This design was run with a modified .lib file in place of the original IHP SG13G2 PDK's. Gate delays, capacitances and power were changed (see the excerpt below), so these are not the results of the original IHP SG13G2. The PDK's .lef, .gds and wire RC files are unchanged.

## src/rtl/vc_wrr_lock_arb_if.sv

```systemverilog
// Requester/arbiter handshake bundle for vc_wrr_lock_arb.
// The master drives the requests; the slave (the arbiter) drives the grants.
interface vc_wrr_lock_arb_if #(
  parameter int p_num_reqs    = 4,
  parameter int p_weight_bits = 2,
  parameter int p_id_bits     = $clog2(p_num_reqs)
);
  logic                              en;
  logic [p_num_reqs-1:0]             reqs;
  logic [p_num_reqs-1:0]             lasts;
  logic [p_num_reqs*p_weight_bits-1:0] weights;
  logic [p_num_reqs-1:0]             grants;
  logic [p_id_bits-1:0]              grant_id;
  logic                              locked;

  modport master (
    output en, reqs, lasts, weights,
    input  grants, grant_id, locked
  );

  modport slave (
    input  en, reqs, lasts, weights,
    output grants, grant_id, locked
  );
endinterface

```

## src/rtl/vc_wrr_lock_arb.sv

```systemverilog
// Weighted round-robin arbiter with packet locking: each requester gets weight+1
// transfers per turn, and a multi-beat transfer keeps the grant until its last beat.
module vc_wrr_lock_arb #(
  parameter int p_num_reqs    = 4,
  parameter int p_weight_bits = 2,
  parameter int p_id_bits     = $clog2(p_num_reqs)
) (
  input logic              clk,
  input logic              reset,
  vc_wrr_lock_arb_if.slave bus
);
  typedef enum logic {ST_OPEN, ST_LOCKED} state_t;

  localparam logic [p_id_bits-1:0] lp_last_id = p_id_bits'(p_num_reqs - 1);

  state_t                   r_state, w_state_nxt;
  logic [p_id_bits-1:0]     r_ptr, w_ptr_nxt;
  logic [p_id_bits-1:0]     r_holder, w_holder_nxt;
  logic [p_weight_bits-1:0] r_cnt, w_cnt_nxt;

  logic [p_num_reqs-1:0]    w_grants;
  logic [p_id_bits-1:0]     w_gid;
  logic [p_id_bits-1:0]     w_idx;
  logic                     w_found;
  logic                     w_beat;
  logic [p_weight_bits-1:0] w_weight;
  logic [p_weight_bits-1:0] w_turn_cnt;

  // Grant selection: holder-only while locked, cyclic scan from r_ptr otherwise.
  always_comb begin
    // NOTE: every combinational output gets a default first so no path leaves it unassigned (no latch).
    w_grants = '0;
    w_gid    = '0;
    w_idx    = '0;
    w_found  = 1'b0;
    if (r_state == ST_LOCKED) begin
      if (bus.reqs[r_holder]) begin
        w_grants[r_holder] = 1'b1;
        w_gid              = r_holder;
      end
    end else begin
      for (int k = 0; k < p_num_reqs; k++) begin
        w_idx = p_id_bits'((int'(r_ptr) + k) % p_num_reqs);
        if (!w_found && bus.reqs[w_idx]) begin
          w_found         = 1'b1;
          w_grants[w_idx] = 1'b1;
          w_gid           = w_idx;
        end
      end
    end
  end

  assign w_beat     = bus.en && (|w_grants);
  assign w_weight   = p_weight_bits'(bus.weights >> (int'(w_gid) * p_weight_bits));
  // A winner that is not the pointer starts a fresh turn.
  assign w_turn_cnt = (w_gid == r_ptr) ? r_cnt : '0;

  always_comb begin
    w_state_nxt  = r_state;
    w_ptr_nxt    = r_ptr;
    w_cnt_nxt    = r_cnt;
    w_holder_nxt = r_holder;
    if (w_beat) begin
      if (!bus.lasts[w_gid]) begin
        w_state_nxt  = ST_LOCKED;
        w_holder_nxt = w_gid;
      end else begin
        w_state_nxt = ST_OPEN;
        // >= rather than == so a weight lowered mid-turn still ends the turn.
        if (w_turn_cnt >= w_weight) begin
          w_ptr_nxt = (w_gid == lp_last_id) ? '0 : w_gid + p_id_bits'(1);
          w_cnt_nxt = '0;
        end else begin
          w_ptr_nxt = w_gid;
          w_cnt_nxt = w_turn_cnt + p_weight_bits'(1);
        end
      end
    end
  end

  always_ff @(posedge clk or posedge reset) begin
    if (reset) begin
      r_state  <= ST_OPEN;
      r_ptr    <= '0;
      r_cnt    <= '0;
      r_holder <= '0;
    end else begin
      // NOTE: non-blocking updates so every register samples the pre-edge values.
      r_state  <= w_state_nxt;
      r_ptr    <= w_ptr_nxt;
      r_cnt    <= w_cnt_nxt;
      r_holder <= w_holder_nxt;
    end
  end

  assign bus.grants   = w_grants;
  assign bus.grant_id = w_gid;
  assign bus.locked   = (r_state == ST_LOCKED);
endmodule

```

## src/flat_wrapper.sv

```systemverilog
// flat-port wrapper written by rule: the top's interface ports become plain ports
module vc_wrr_lock_arb_flat 
#(
  parameter int p_num_reqs    = 4,
  parameter int p_weight_bits = 2,
  parameter int p_id_bits     = $clog2(p_num_reqs)
)
  (clk, reset, bus_en, bus_reqs, bus_lasts, bus_weights, bus_grants, bus_grant_id, bus_locked);
  vc_wrr_lock_arb_if #(.p_num_reqs(p_num_reqs), .p_weight_bits(p_weight_bits), .p_id_bits(p_id_bits)) bus_i ();
  input logic clk;
  input logic reset;
  input wire logic [$bits(bus_i.en)-1:0] bus_en;
  input wire logic [$bits(bus_i.reqs)-1:0] bus_reqs;
  input wire logic [$bits(bus_i.lasts)-1:0] bus_lasts;
  input wire logic [$bits(bus_i.weights)-1:0] bus_weights;
  output wire logic [$bits(bus_i.grants)-1:0] bus_grants;
  output wire logic [$bits(bus_i.grant_id)-1:0] bus_grant_id;
  output wire logic [$bits(bus_i.locked)-1:0] bus_locked;
  assign bus_i.en = bus_en;
  assign bus_i.reqs = bus_reqs;
  assign bus_i.lasts = bus_lasts;
  assign bus_i.weights = bus_weights;
  assign bus_grants = bus_i.grants;
  assign bus_grant_id = bus_i.grant_id;
  assign bus_locked = bus_i.locked;
  vc_wrr_lock_arb #(.p_num_reqs(p_num_reqs), .p_weight_bits(p_weight_bits), .p_id_bits(p_id_bits)) u_core (.clk(clk), .reset(reset), .bus(bus_i));
endmodule
```

## config.mk

```make
export PLATFORM = ihp-sg13g2
export DESIGN_NAME = vc_wrr_lock_arb_flat
export DESIGN_NICKNAME = d
export VERILOG_FILES = /design/src/rtl/vc_wrr_lock_arb_if.sv /design/src/rtl/vc_wrr_lock_arb.sv /design/src/flat_wrapper.sv
export SDC_FILE = /design/constraint.sdc
export NUM_CORES = 1
export LEC_CHECK = 0
export ABC_AREA = 1
export BUFFER_PORTS_ARGS = -buffer_cell sg13g2_buf_1
export CORE_MARGIN = 22
export CORE_UTILIZATION = 45
export CTS_CLUSTER_SIZE = 7
export DETAILED_ROUTE_END_ITERATION = 10
export GPL_TIMING_DRIVEN = 0
export LIB_FILES = /design/modified/sg13g2_stdcell_typ_1p20V_25C.lib
export PLACE_DENSITY = 0.67
export SLEW_MARGIN = 15
export SYNTH_ARGS = -nofsm -noshare
export SYNTH_HDL_FRONTEND = slang
export SYNTH_SLANG_ARGS = --single-unit
```

## constraint.sdc

```tcl
create_clock -name clk -period 1.55 [get_ports clk]
set_clock_uncertainty 0.2 [all_clocks]
set_input_delay 0.0775 -clock clk [delete_from_list [all_inputs] [get_ports clk]]
set_output_delay 0.0775 -clock clk [all_outputs]
set_load 0.05 [all_outputs]
```

## ihp-sg13g2_excerpts/config.mk

```make
# Excerpt of ihp-sg13g2/config.mk
# A value set with ?= is a default, which the design's own settings replace.
export DONT_USE_CELLS += \
sg13g2_lgcp_1 \
sg13g2_sighold \
sg13g2_slgcp_1 \
sg13g2_dfrbp_2
export IO_PLACER_V ?= Metal2
export IO_PLACER_H ?= Metal3
export CORE_MARGIN ?= 17.5
export PLACE_DENSITY ?= 0.65
export MIN_ROUTING_LAYER    ?= Metal2
export MAX_ROUTING_LAYER    ?= Metal5
```

## ihp-sg13g2_excerpts/tech.lef

```lef
# Excerpt of ihp-sg13g2/lef/sg13g2_tech.lef
LAYER Metal2
  TYPE ROUTING ;
  DIRECTION VERTICAL ;
  PITCH 0.48 ;
  WIDTH 0.20 ;
END Metal2
LAYER Metal3
  TYPE ROUTING ;
  DIRECTION HORIZONTAL ;
  PITCH 0.42 ;
  WIDTH 0.20 ;
END Metal3
LAYER Metal4
  TYPE ROUTING ;
  DIRECTION VERTICAL ;
  PITCH 0.48 ;
  WIDTH 0.20 ;
END Metal4
LAYER Metal5
  TYPE ROUTING ;
  DIRECTION HORIZONTAL ;
  PITCH 0.42 ;
  WIDTH 0.20 ;
END Metal5
# Excerpt of ihp-sg13g2/lef/sg13g2_stdcell.lef
SITE CoreSite
  CLASS CORE ;
  SIZE 0.48 BY 3.78 ;
END CoreSite
```

## ihp-sg13g2_excerpts/setRC.tcl

```tcl
# Excerpt of ihp-sg13g2/setRC.tcl
# Resistance in kohm and capacitance in pF, per um of wire. Final timing uses extracted values instead.
set_layer_rc -layer Metal2 -resistance 2.53519E-03 -capacitance 1.69121E-04
set_layer_rc -layer Metal3 -resistance 1.54329E-03 -capacitance 1.82832E-04
set_layer_rc -layer Metal4 -resistance 6.31424E-04 -capacitance 1.66454E-04
set_layer_rc -layer Metal5 -resistance 6.84051E-04 -capacitance 8.57431E-05
set_wire_rc -signal -resistance 2.07259E-03 -capacitance 1.73072E-04
set_wire_rc -clock -resistance 2.48603E-03 -capacitance 1.44812E-04
```

## ihp-sg13g2_excerpts/modified/cells.lib

```liberty
/* modified .lib: these are not the original PDK's values */
/* An excerpt, not the whole library; the values are the modified ones that the flow read. Cells:
   for some kinds of gate, the type with the most total area after synthesis. It also covers part of
   the worst setup path after synthesis. Delay tables are given for some arcs of that path, cut to
   the rows and columns near its slews and loads. Of an arc's conditions, only those that set its
   delay on the path are kept. Further tables are examples, with their first few index points only.
   Other cells, attributes and tables are omitted. */
/* /design/modified/sg13g2_stdcell_typ_1p20V_25C.lib (modified) */
library (sg13g2_stdcell_typ_1p20V_25C) {
  delay_model : table_lookup;
  capacitive_load_unit (1,pf);
  leakage_power_unit : "1pW";
  time_unit : "1ns";
  voltage_unit : "1V";
  input_threshold_pct_fall : 50;
  input_threshold_pct_rise : 50;
  nom_voltage : 1.2;
  output_threshold_pct_fall : 50;
  output_threshold_pct_rise : 50;
  slew_lower_threshold_pct_fall : 20;
  slew_lower_threshold_pct_rise : 20;
  slew_upper_threshold_pct_fall : 80;
  slew_upper_threshold_pct_rise : 80;
  power_lut_template (POWER_7x7ds1) {
    variable_1 : input_transition_time;
    variable_2 : total_output_net_capacitance;
  }
  lu_table_template (TIMING_DELAY_7x7ds1) {
    variable_1 : input_net_transition;
    variable_2 : total_output_net_capacitance;
  }
  power_lut_template (passive_POWER_7x1ds1) {
    variable_1 : input_transition_time;
  }
  cell (sg13g2_a21oi_1) {
    area : 9.072;
    cell_leakage_power : 212.927;
    pin (Y) {
      direction : "output";
      function : "!((A1*A2)+B1)";
      timing () {
        related_pin : "A1";
        timing_sense : negative_unate;
        timing_type : combinational;
        cell_rise (TIMING_DELAY_7x7ds1) {
          index_1 ("0.0186, 0.0966, 0.174");
          index_2 ("0.001, 0.0234");
          values ( \
            "0.0300225, 0.11437", \
            "0.0464946, 0.135144", \
            "0.0555114, 0.152609" \
          );
        }
      }
    }
    pin (A1) {
      direction : "input";
      capacitance : 0.0030742;
      rise_capacitance : 0.00304564;
      fall_capacitance : 0.00310276;
    }
    pin (A2) {
      direction : "input";
      capacitance : 0.00311048;
      rise_capacitance : 0.00315774;
      fall_capacitance : 0.00306322;
    }
    pin (B1) {
      direction : "input";
      capacitance : 0.00293586;
      rise_capacitance : 0.00300778;
      fall_capacitance : 0.00286395;
    }
  }
  cell (sg13g2_and2_1) {
    area : 9.072;
    cell_leakage_power : 185.774;
    pin (X) {
      direction : "output";
      function : "(A*B)";
      timing () {
        related_pin : "A";
        timing_sense : positive_unate;
        timing_type : combinational;
        cell_rise (TIMING_DELAY_7x7ds1) {
          index_1 ("0.0186, 0.0966");
          index_2 ("0.001, 0.0234, 0.039");
          values ( \
            "0.0404415, 0.0824, 0.109059", \
            "0.0600772, 0.102629, 0.129242" \
          );
        }
      }
    }
    pin (A) {
      direction : "input";
      capacitance : 0.00272054;
      rise_capacitance : 0.00272248;
      fall_capacitance : 0.00271859;
    }
    pin (B) {
      direction : "input";
      capacitance : 0.00271365;
      rise_capacitance : 0.00277077;
      fall_capacitance : 0.00265653;
    }
  }
  cell (sg13g2_buf_8) {
    area : 23.5872;
    cell_leakage_power : 1918.75;
    pin (X) {
      direction : "output";
      function : "A";
      timing () {
        related_pin : "A";
        timing_sense : positive_unate;
        timing_type : combinational;
        cell_rise (TIMING_DELAY_7x7ds1) {
          index_1 ("0.0186, 0.0966, 0.174");
          index_2 ("0.001, 0.1872, 0.312");
          values ( \
            "0.0446963, 0.102969, 0.138062", \
            "0.0749428, 0.134156, 0.16913", \
            "0.0946208, 0.155405, 0.190304" \
          );
        }
      }
    }
    pin (A) {
      direction : "input";
      capacitance : 0.0105359;
      rise_capacitance : 0.0107119;
      fall_capacitance : 0.0103599;
    }
  }
  cell (sg13g2_dfrbpq_1) {
    area : 48.9888;
    cell_leakage_power : 745.353;
    pin (Q) {
      direction : "output";
      function : "IQ";
      timing () {
        related_pin : "CLK";
        timing_sense : non_unate;
        timing_type : rising_edge;
        cell_rise (TIMING_DELAY_7x7ds1) {
          index_1 ("0.0186, 0.0966");
          index_2 ("0.0234, 0.039");
          values ( \
            "0.137365, 0.164221", \
            "0.161015, 0.187943" \
          );
        }
      }
    }
    pin (CLK) {
      direction : "input";
      capacitance : 0.00340671;
      rise_capacitance : 0.0036523;
      fall_capacitance : 0.00312018;
      internal_power () {
        rise_power (passive_POWER_7x1ds1) {
          index_1 ("0.0186, 0.0966, 0.174");
          values ( \
            "0.00961072, 0.00927463, 0.0092976" \
          );
        }
      }
    }
    pin (D) {
      direction : "input";
      capacitance : 0.00174613;
      rise_capacitance : 0.00173372;
      fall_capacitance : 0.00175856;
    }
    pin (RESET_B) {
      direction : "input";
      capacitance : 0.00625659;
      rise_capacitance : 0.00626881;
      fall_capacitance : 0.00624641;
    }
    ff (IQ,IQN) {
      clear : "RESET_B'";
      clocked_on : "CLK";
      next_state : "D";
    }
  }
  cell (sg13g2_inv_1) {
    area : 5.4432;
    cell_leakage_power : 108.366;
    pin (Y) {
      direction : "output";
      function : "!(A)";
      timing () {
        related_pin : "A";
        timing_sense : negative_unate;
        timing_type : combinational;
        cell_fall (TIMING_DELAY_7x7ds1) {
          index_1 ("0.0186, 0.0966");
          index_2 ("0.001, 0.0234");
          values ( \
            "0.0099419, 0.0360741", \
            "0.0198421, 0.058925" \
          );
        }
      }
      internal_power () {
        related_pin : "A";
        rise_power (POWER_7x7ds1) {
          index_1 ("0.0186, 0.0966");
          index_2 ("0.001, 0.0234");
          values ( \
            "0.00250531, 0.00322167", \
            "0.00250457, 0.0028229" \
          );
        }
      }
    }
    pin (A) {
      direction : "input";
      capacitance : 0.00246601;
      rise_capacitance : 0.00251051;
      fall_capacitance : 0.00242151;
    }
  }
  cell (sg13g2_nand2_1) {
    area : 7.2576;
    cell_leakage_power : 112.931;
    pin (Y) {
      direction : "output";
      function : "!(A*B)";
      internal_power () {
        related_pin : "B";
        rise_power (POWER_7x7ds1) {
          index_1 ("0.0186, 0.0966");
          index_2 ("0.001, 0.0234, 0.039");
          values ( \
            "0.00308822, 0.0033218, 0.00328273", \
            "0.00284671, 0.00310629, 0.00311451" \
          );
        }
      }
    }
    pin (A) {
      direction : "input";
      capacitance : 0.00369399;
      rise_capacitance : 0.00374738;
      fall_capacitance : 0.0036406;
    }
    pin (B) {
      direction : "input";
      capacitance : 0.00381199;
      rise_capacitance : 0.00396292;
      fall_capacitance : 0.00366106;
    }
  }
  cell (sg13g2_nand3_1) {
    area : 9.072;
    pin (Y) {
      direction : "output";
      function : "!(A*B*C)";
      timing () {
        related_pin : "A";
        timing_sense : negative_unate;
        timing_type : combinational;
        cell_fall (TIMING_DELAY_7x7ds1) {
          index_1 ("0.0186, 0.0966, 0.174");
          index_2 ("0.001, 0.0234, 0.039");
          values ( \
            "0.023722, 0.0973312, 0.147585", \
            "0.0374871, 0.117224, 0.167764", \
            "0.0462419, 0.136258, 0.187798" \
          );
        }
      }
    }
    pin (A) {
      direction : "input";
      capacitance : 0.00368611;
      rise_capacitance : 0.00373215;
      fall_capacitance : 0.00364006;
    }
    pin (B) {
      direction : "input";
      capacitance : 0.00385215;
      rise_capacitance : 0.00398708;
      fall_capacitance : 0.00371721;
    }
    pin (C) {
      direction : "input";
      capacitance : 0.00381334;
      rise_capacitance : 0.00396832;
      fall_capacitance : 0.00365836;
    }
  }
  cell (sg13g2_nor2_1) {
    area : 7.2576;
    cell_leakage_power : 193.212;
    pin (Y) {
      direction : "output";
      function : "!(A+B)";
      timing () {
        related_pin : "A";
        timing_sense : negative_unate;
        timing_type : combinational;
        cell_rise (TIMING_DELAY_7x7ds1) {
          index_1 ("0.0186, 0.0966");
          index_2 ("0.001, 0.0234");
          values ( \
            "0.0230713, 0.0951044", \
            "0.0360858, 0.112222" \
          );
        }
      }
    }
    pin (A) {
      direction : "input";
      capacitance : 0.00377044;
      rise_capacitance : 0.0037351;
      fall_capacitance : 0.00380578;
    }
    pin (B) {
      direction : "input";
      capacitance : 0.00361963;
      rise_capacitance : 0.00371103;
      fall_capacitance : 0.00352822;
    }
  }
  cell (sg13g2_o21ai_1) {
    area : 9.072;
    cell_leakage_power : 158.3;
    pin (Y) {
      direction : "output";
      function : "!((A1+A2)*B1)";
      timing () {
        related_pin : "A1";
        timing_sense : negative_unate;
        timing_type : combinational;
        cell_rise (TIMING_DELAY_7x7ds1) {
          index_1 ("0.0186, 0.0966");
          index_2 ("0.001, 0.0234, 0.039");
          values ( \
            "0.0441154, 0.147594, 0.218449", \
            "0.0629299, 0.168981, 0.240024" \
          );
        }
      }
    }
    pin (A1) {
      direction : "input";
      capacitance : 0.00300068;
      rise_capacitance : 0.00308312;
      fall_capacitance : 0.00291824;
    }
    pin (A2) {
      direction : "input";
      capacitance : 0.00297313;
      rise_capacitance : 0.00313951;
      fall_capacitance : 0.00280676;
    }
    pin (B1) {
      direction : "input";
      capacitance : 0.00285657;
      rise_capacitance : 0.00293666;
      fall_capacitance : 0.00277648;
    }
  }
  cell (sg13g2_xnor2_1) {
    area : 14.5152;
    cell_leakage_power : 412.906;
    pin (Y) {
      direction : "output";
      function : "!(A^B)";
      timing () {
        related_pin : "B";
        timing_sense : positive_unate;
        timing_type : combinational;
        when : "A";
        cell_rise (TIMING_DELAY_7x7ds1) {
          index_1 ("0.0966, 0.174");
          index_2 ("0.001, 0.0234");
          values ( \
            "0.0511688, 0.0860176", \
            "0.0620563, 0.097361" \
          );
        }
      }
    }
    pin (A) {
      direction : "input";
      capacitance : 0.00573423;
      rise_capacitance : 0.00576808;
      fall_capacitance : 0.00570037;
    }
    pin (B) {
      direction : "input";
      capacitance : 0.00519008;
      rise_capacitance : 0.0052118;
      fall_capacitance : 0.00516835;
    }
  }
}
```

Results with the modified .lib:
# Cells and area after synthesis, for the excerpt's cell types
[synth_cells_by_type]
columns = ["lib_cell", "n", "area_um2"]
rows = [
  ["nand2_1", 49, 355.6],
  ["dfrbpq_1", 7, 342.9],
  ["nand3_1", 32, 290.3],
  ["inv_1", 20, 108.9],
  ["nor2_1", 12, 87.1],
  ["o21ai_1", 9, 81.6],
  ["buf_8", 2, 47.2],
  ["xnor2_1", 3, 43.5],
  ["a21oi_1", 3, 27.2],
  ["and2_1", 1, 9.1],
  ["types not in the excerpt (12)", 32, 364.7],
  ["total", 170, 1758.1],
]

# Slew, load and delay along the worst setup path after synthesis
# Ideal clock, no wire load.
[synth_path_start]
path_kind = "flip-flop to flip-flop"
launch_clk_at_ns = 0.0000
[synth_arcs]
columns = ["lib_cell", "arc", "edges", "input_transition_ns", "fanout", "load_cap_pF", "arc_delay_ns", "out_arrival_ns"]
rows = [
  ["dfrbpq_1", "CLK to Q", "rise to rise", 0.0000, 5, 0.0317, 0.1460, 0.1460],
  ["buf_8", "A to X", "rise to rise", 0.0846, 10, 0.0472, 0.0849, 0.2310],
  ["xor2_1", "B to X", "rise to rise", 0.0314, 1, 0.0040, 0.0495, 0.2805],
  ["nand2_1", "B to Y", "rise to fall", 0.0314, 2, 0.0106, 0.0431, 0.3236],
  ["nand2_2", "A to Y", "fall to rise", 0.0386, 3, 0.0136, 0.0244, 0.3479],
  ["nand2_1", "B to Y", "rise to fall", 0.0230, 3, 0.0096, 0.0390, 0.3870],
  ["nand2_1", "A to Y", "fall to rise", 0.0374, 1, 0.0025, 0.0175, 0.4045],
  ["inv_1", "A to Y", "rise to fall", 0.0132, 1, 0.0036, 0.0122, 0.4167],
  ["nand2_1", "A to Y", "fall to rise", 0.0085, 1, 0.0037, 0.0148, 0.4316],
  ["nand3_1", "A to Y", "rise to fall", 0.0160, 5, 0.0216, 0.0909, 0.5224],
  ["nand2_2", "A to Y", "fall to rise", 0.1068, 10, 0.0875, 0.1040, 0.6264],
  ["xnor2_1", "B to Y", "rise to rise", 0.1064, 2, 0.0075, 0.0626, 0.6891],
  ["nand3_1", "A to Y", "rise to fall", 0.0552, 3, 0.0108, 0.0638, 0.7529],
  ["nand2_1", "B to Y", "fall to rise", 0.0627, 1, 0.0076, 0.0339, 0.7868],
  ["nand2_2", "B to Y", "rise to fall", 0.0281, 3, 0.0144, 0.0357, 0.8225],
  ["nand2_2", "A to Y", "fall to rise", 0.0298, 2, 0.0109, 0.0206, 0.8431],
  ["nand2_1", "A to Y", "rise to fall", 0.0222, 1, 0.0036, 0.0229, 0.8660],
  ["nand3_1", "A to Y", "fall to rise", 0.0193, 1, 0.0038, 0.0182, 0.8842],
  ["nand2_1", "A to Y", "rise to fall", 0.0195, 1, 0.0018, 0.0182, 0.9023],
]
[synth_path_end]
t_arrival_ns = 0.9023
required_ns = 1.2787
path_slack_ns = 0.3764

Results with the modified .lib:
==> reports/metrics.cfg <==
[run_status]
status = complete, no violations

[place]
hpwlAfterDp_mm = 3.44
port_buffers = 25
place.gp.congestion = 0.589
dpl_cell_area_um2 = 1980

[global_routing]
gr-total-overflow = 0
grt_usage_pct = 5.80
antenna_found_initial = 0
grt_pass1_wl_mm = 7.19
grt_pass1_vias = 1217
grt_max_degree = 9

[final_layout]
fillCellCount = 244
n_antenna_cell = 0
design_area_um2 = 2180
multiInputGateArea_um2 = 1180
layout-drive-gt1-share_pct = 13.6
seqCellArea_um2 = 343
syn_to_final_growth_pct = 23.7
nets = 234

[critical_path]
reg2reg_from = u_core.r_ptr[0]$_DFFE_PP0P_
path_delay_family = buffers and inverters
worstPathMaxFanout = 8
crit_path_start_kind = flop
rr_endpoint = u_core.r_cnt[0]$_DFFE_PP0P_
path_common_cell = nand2_1
setup.worst_path.class = reg -> out
cp-end-kind = output pin
reg2reg_depth = 20
path_buf_inv = 6
slowest_stage = dfrbpq_1
max_stage_delay_ns = 0.17
required_ns = 1.27
path_cells = buf_8, buf_2, xor2_1, nand2_1, nand2_2, nand2_1, nand2_1, inv_1, nand2_1, nand3_1, nand2_2, buf_2, inv_2, nor2_1, buf_2
regToRegSetupSlack_ns = 0.13
arrival_ns = 1.15

[flow_run]
drv_cap = 0

[sta]
fin_crit_ns = 1.43
setup_viol = 0
grt_setup_unrepaired = false
slew_viol_final = 0
fmax_mhz = 701
drv_fanout = 0
worst_pin_slew_ns = 0.184
relSlewSlack_pct = 92.7
finalHoldViolCount = 0
post-route-period-util_pct = 92.0

[route]
drt-initial-drc-count = 97
drc = 0
postRouteAntennaNets = 0
vias = 1217
drt-wirelength-per-cell_um = 20.5
vias_per_cell = 5.69
firstDrtPassIters = 4
routed_wirelength_mm = 4.38

[hold_path]
min-delay-start = u_core.r_holder[0]$_DFFE_PP0P_
hold_path_depth = 2
holdPathEnd = u_core.r_holder[0]$_DFFE_PP0P_
hp-class = reg -> reg

[logic_synthesis]
synth.most_common_cell = nand2_1
synth_area_leaders = nand2_1 (20%), dfrbpq_1 (20%), nand3_1 (17%)
synthTopCellsByCount = nand2_1 (49), nand3_1 (32), inv_1 (20)
synth.avg_cell_area_um2 = 10.3
synth_top_area_cell = nand2_1
seq_area_frac_synth_pct = 19.5
ys_ff_latch = 7
synth-main-ff-cell = dfrbpq_1
synthDistinctLibCells = 22
synth_nets = 189
synth_area_um2 = 1760
postSynthCellCount = 170
synth_top_cell_area_share_pct = 20.2
yosysWarningCount = 1

[floorplanning]
die-area_um2 = 11300
core-area_um2 = 3770
start_util_pct = 46.6
io_pins = 26
die_w_um = 107
taps = 0
chipHeight_um = 107
rows = 16

[clock_tree]
clockBufferDepth = 2
cts.clk_slew.worst_paths_ns = 0.04
htreeDepth = 1
cts_buffers = 3
cts_root_buf = buf_2
clkLatencyLatePin_ns = 0.12
cts.sinks = 7
cts_tree = built

[repair_timing]
action                                  in CTS  in global routing
hold buffers                                 9                  0
setup buffers                                0                  1
endpoints found under the setup margin       5                  8
endpoints found under the hold margin       14                  0
gates resized for setup                      3                  2
[layer usage]
| metal | track usage [%] | routed length (µm) | up-vias |
|---|---|---|---|
| Metal1 | - | - | 632 |
| Metal2 | 15.3 | 2100 | 535 |
| Metal3 | 8.78 | 1970 | 50 |
| Metal4 | 0 | 316 | 0 |
| Metal5 | 0 | 0 | - |
[how the worst max path moves through the flow]
stage | start | endpoint | slack (ns) | cells past startpoint
floorplan | u_core.r_ptr[0]$_DFFE_PP0P_ | u_core.r_ptr[1]$_DFFE_PP0P_ | 0.38 | 18
global placement | u_core.r_ptr[0]$_DFFE_PP0P_ | u_core.r_ptr[1]$_DFFE_PP0P_ | 0.32 | 18
detailed placement | u_core.r_ptr[0]$_DFFE_PP0P_ | u_core.r_cnt[1]$_DFFE_PP0P_ | -0.02 | 18
CTS | u_core.r_ptr[0]$_DFFE_PP0P_ | u_core.r_ptr[1]$_DFFE_PP0P_ | 0.03 | 19
global route | u_core.r_ptr[0]$_DFFE_PP0P_ | u_core.r_ptr[1]$_DFFE_PP0P_ | 0.02 | 20
finish | u_core.r_ptr[0]$_DFFE_PP0P_ | bus_grants[3] | 0.12 | 15
[state kept, by name, summed over array words and instances, names as in the netlist]
name / cells
u_core.r_cnt: 2
u_core.r_holder: 2
u_core.r_ptr: 2
u_core.bus.locked: 1
[layout by cell type, fill, tap and decap left out, types with 2 or more instances in the layout]
master         Yosys  layout
nand2_1           49      49
nand3_1           32      32
buf_1              0      26
inv_1             20      20
nor2_1            12      12
o21ai_1            9       9
buf_2              0       9
dlygate4sd3_1      0       9
nand2_2            7       7
dfrbpq_1           7       7
nand2b_1           6       6
nor2_2             5       5
nor3_1             4       4
xnor2_1            3       3
a21oi_1            3       3
buf_8              2       2
inv_4              2       2
inv_2              2       2
[cell type report]
cell class / instances / area share (%)
Multi-Input combinational cell: 136 / 54.1
Timing Repair Buffer: 40 / 17.5
Sequential cell: 7 / 15.8
Inverter: 24 / 6.67
Buffer: 3 / 4.25
Clock buffer: 4 / 1.67
[worst min-delay path, cell delays in order, from the launching register on]
cell      delay, ns
dfrbpq_1       0.14
nand2_1        0.03
o21ai_1        0.02
[kinds of logic (layout without fill, tap and decap cells)]
group,count (synthesis),after routing,share of synthesized area (%)
simple gates,119,119,56.9
flops,7,7,19.5
xor+xnor,4,4,3.30
compound gates,13,13,6.81
buf+inv,27,71,13.5
[through the flow]
step                setup slack (ns)  hold WS, ns  TNS (ns)  instances  utilization, %
finish                         0.123      0.00583         0        214            57.6
detailed placement           -0.0159      -0.0297   -0.0485        200            52.4
global placement               0.316      -0.0331         0        195            51.4
floorplan                      0.376      -0.0432         0        170               -
global route                  0.0181       0.0193         0        214            57.6
CTS                           0.0302      0.00672         0        213            57.4
Power is not shown: default switching activity piles up to over one toggle a cycle in this logic, so the estimate is an artifact.
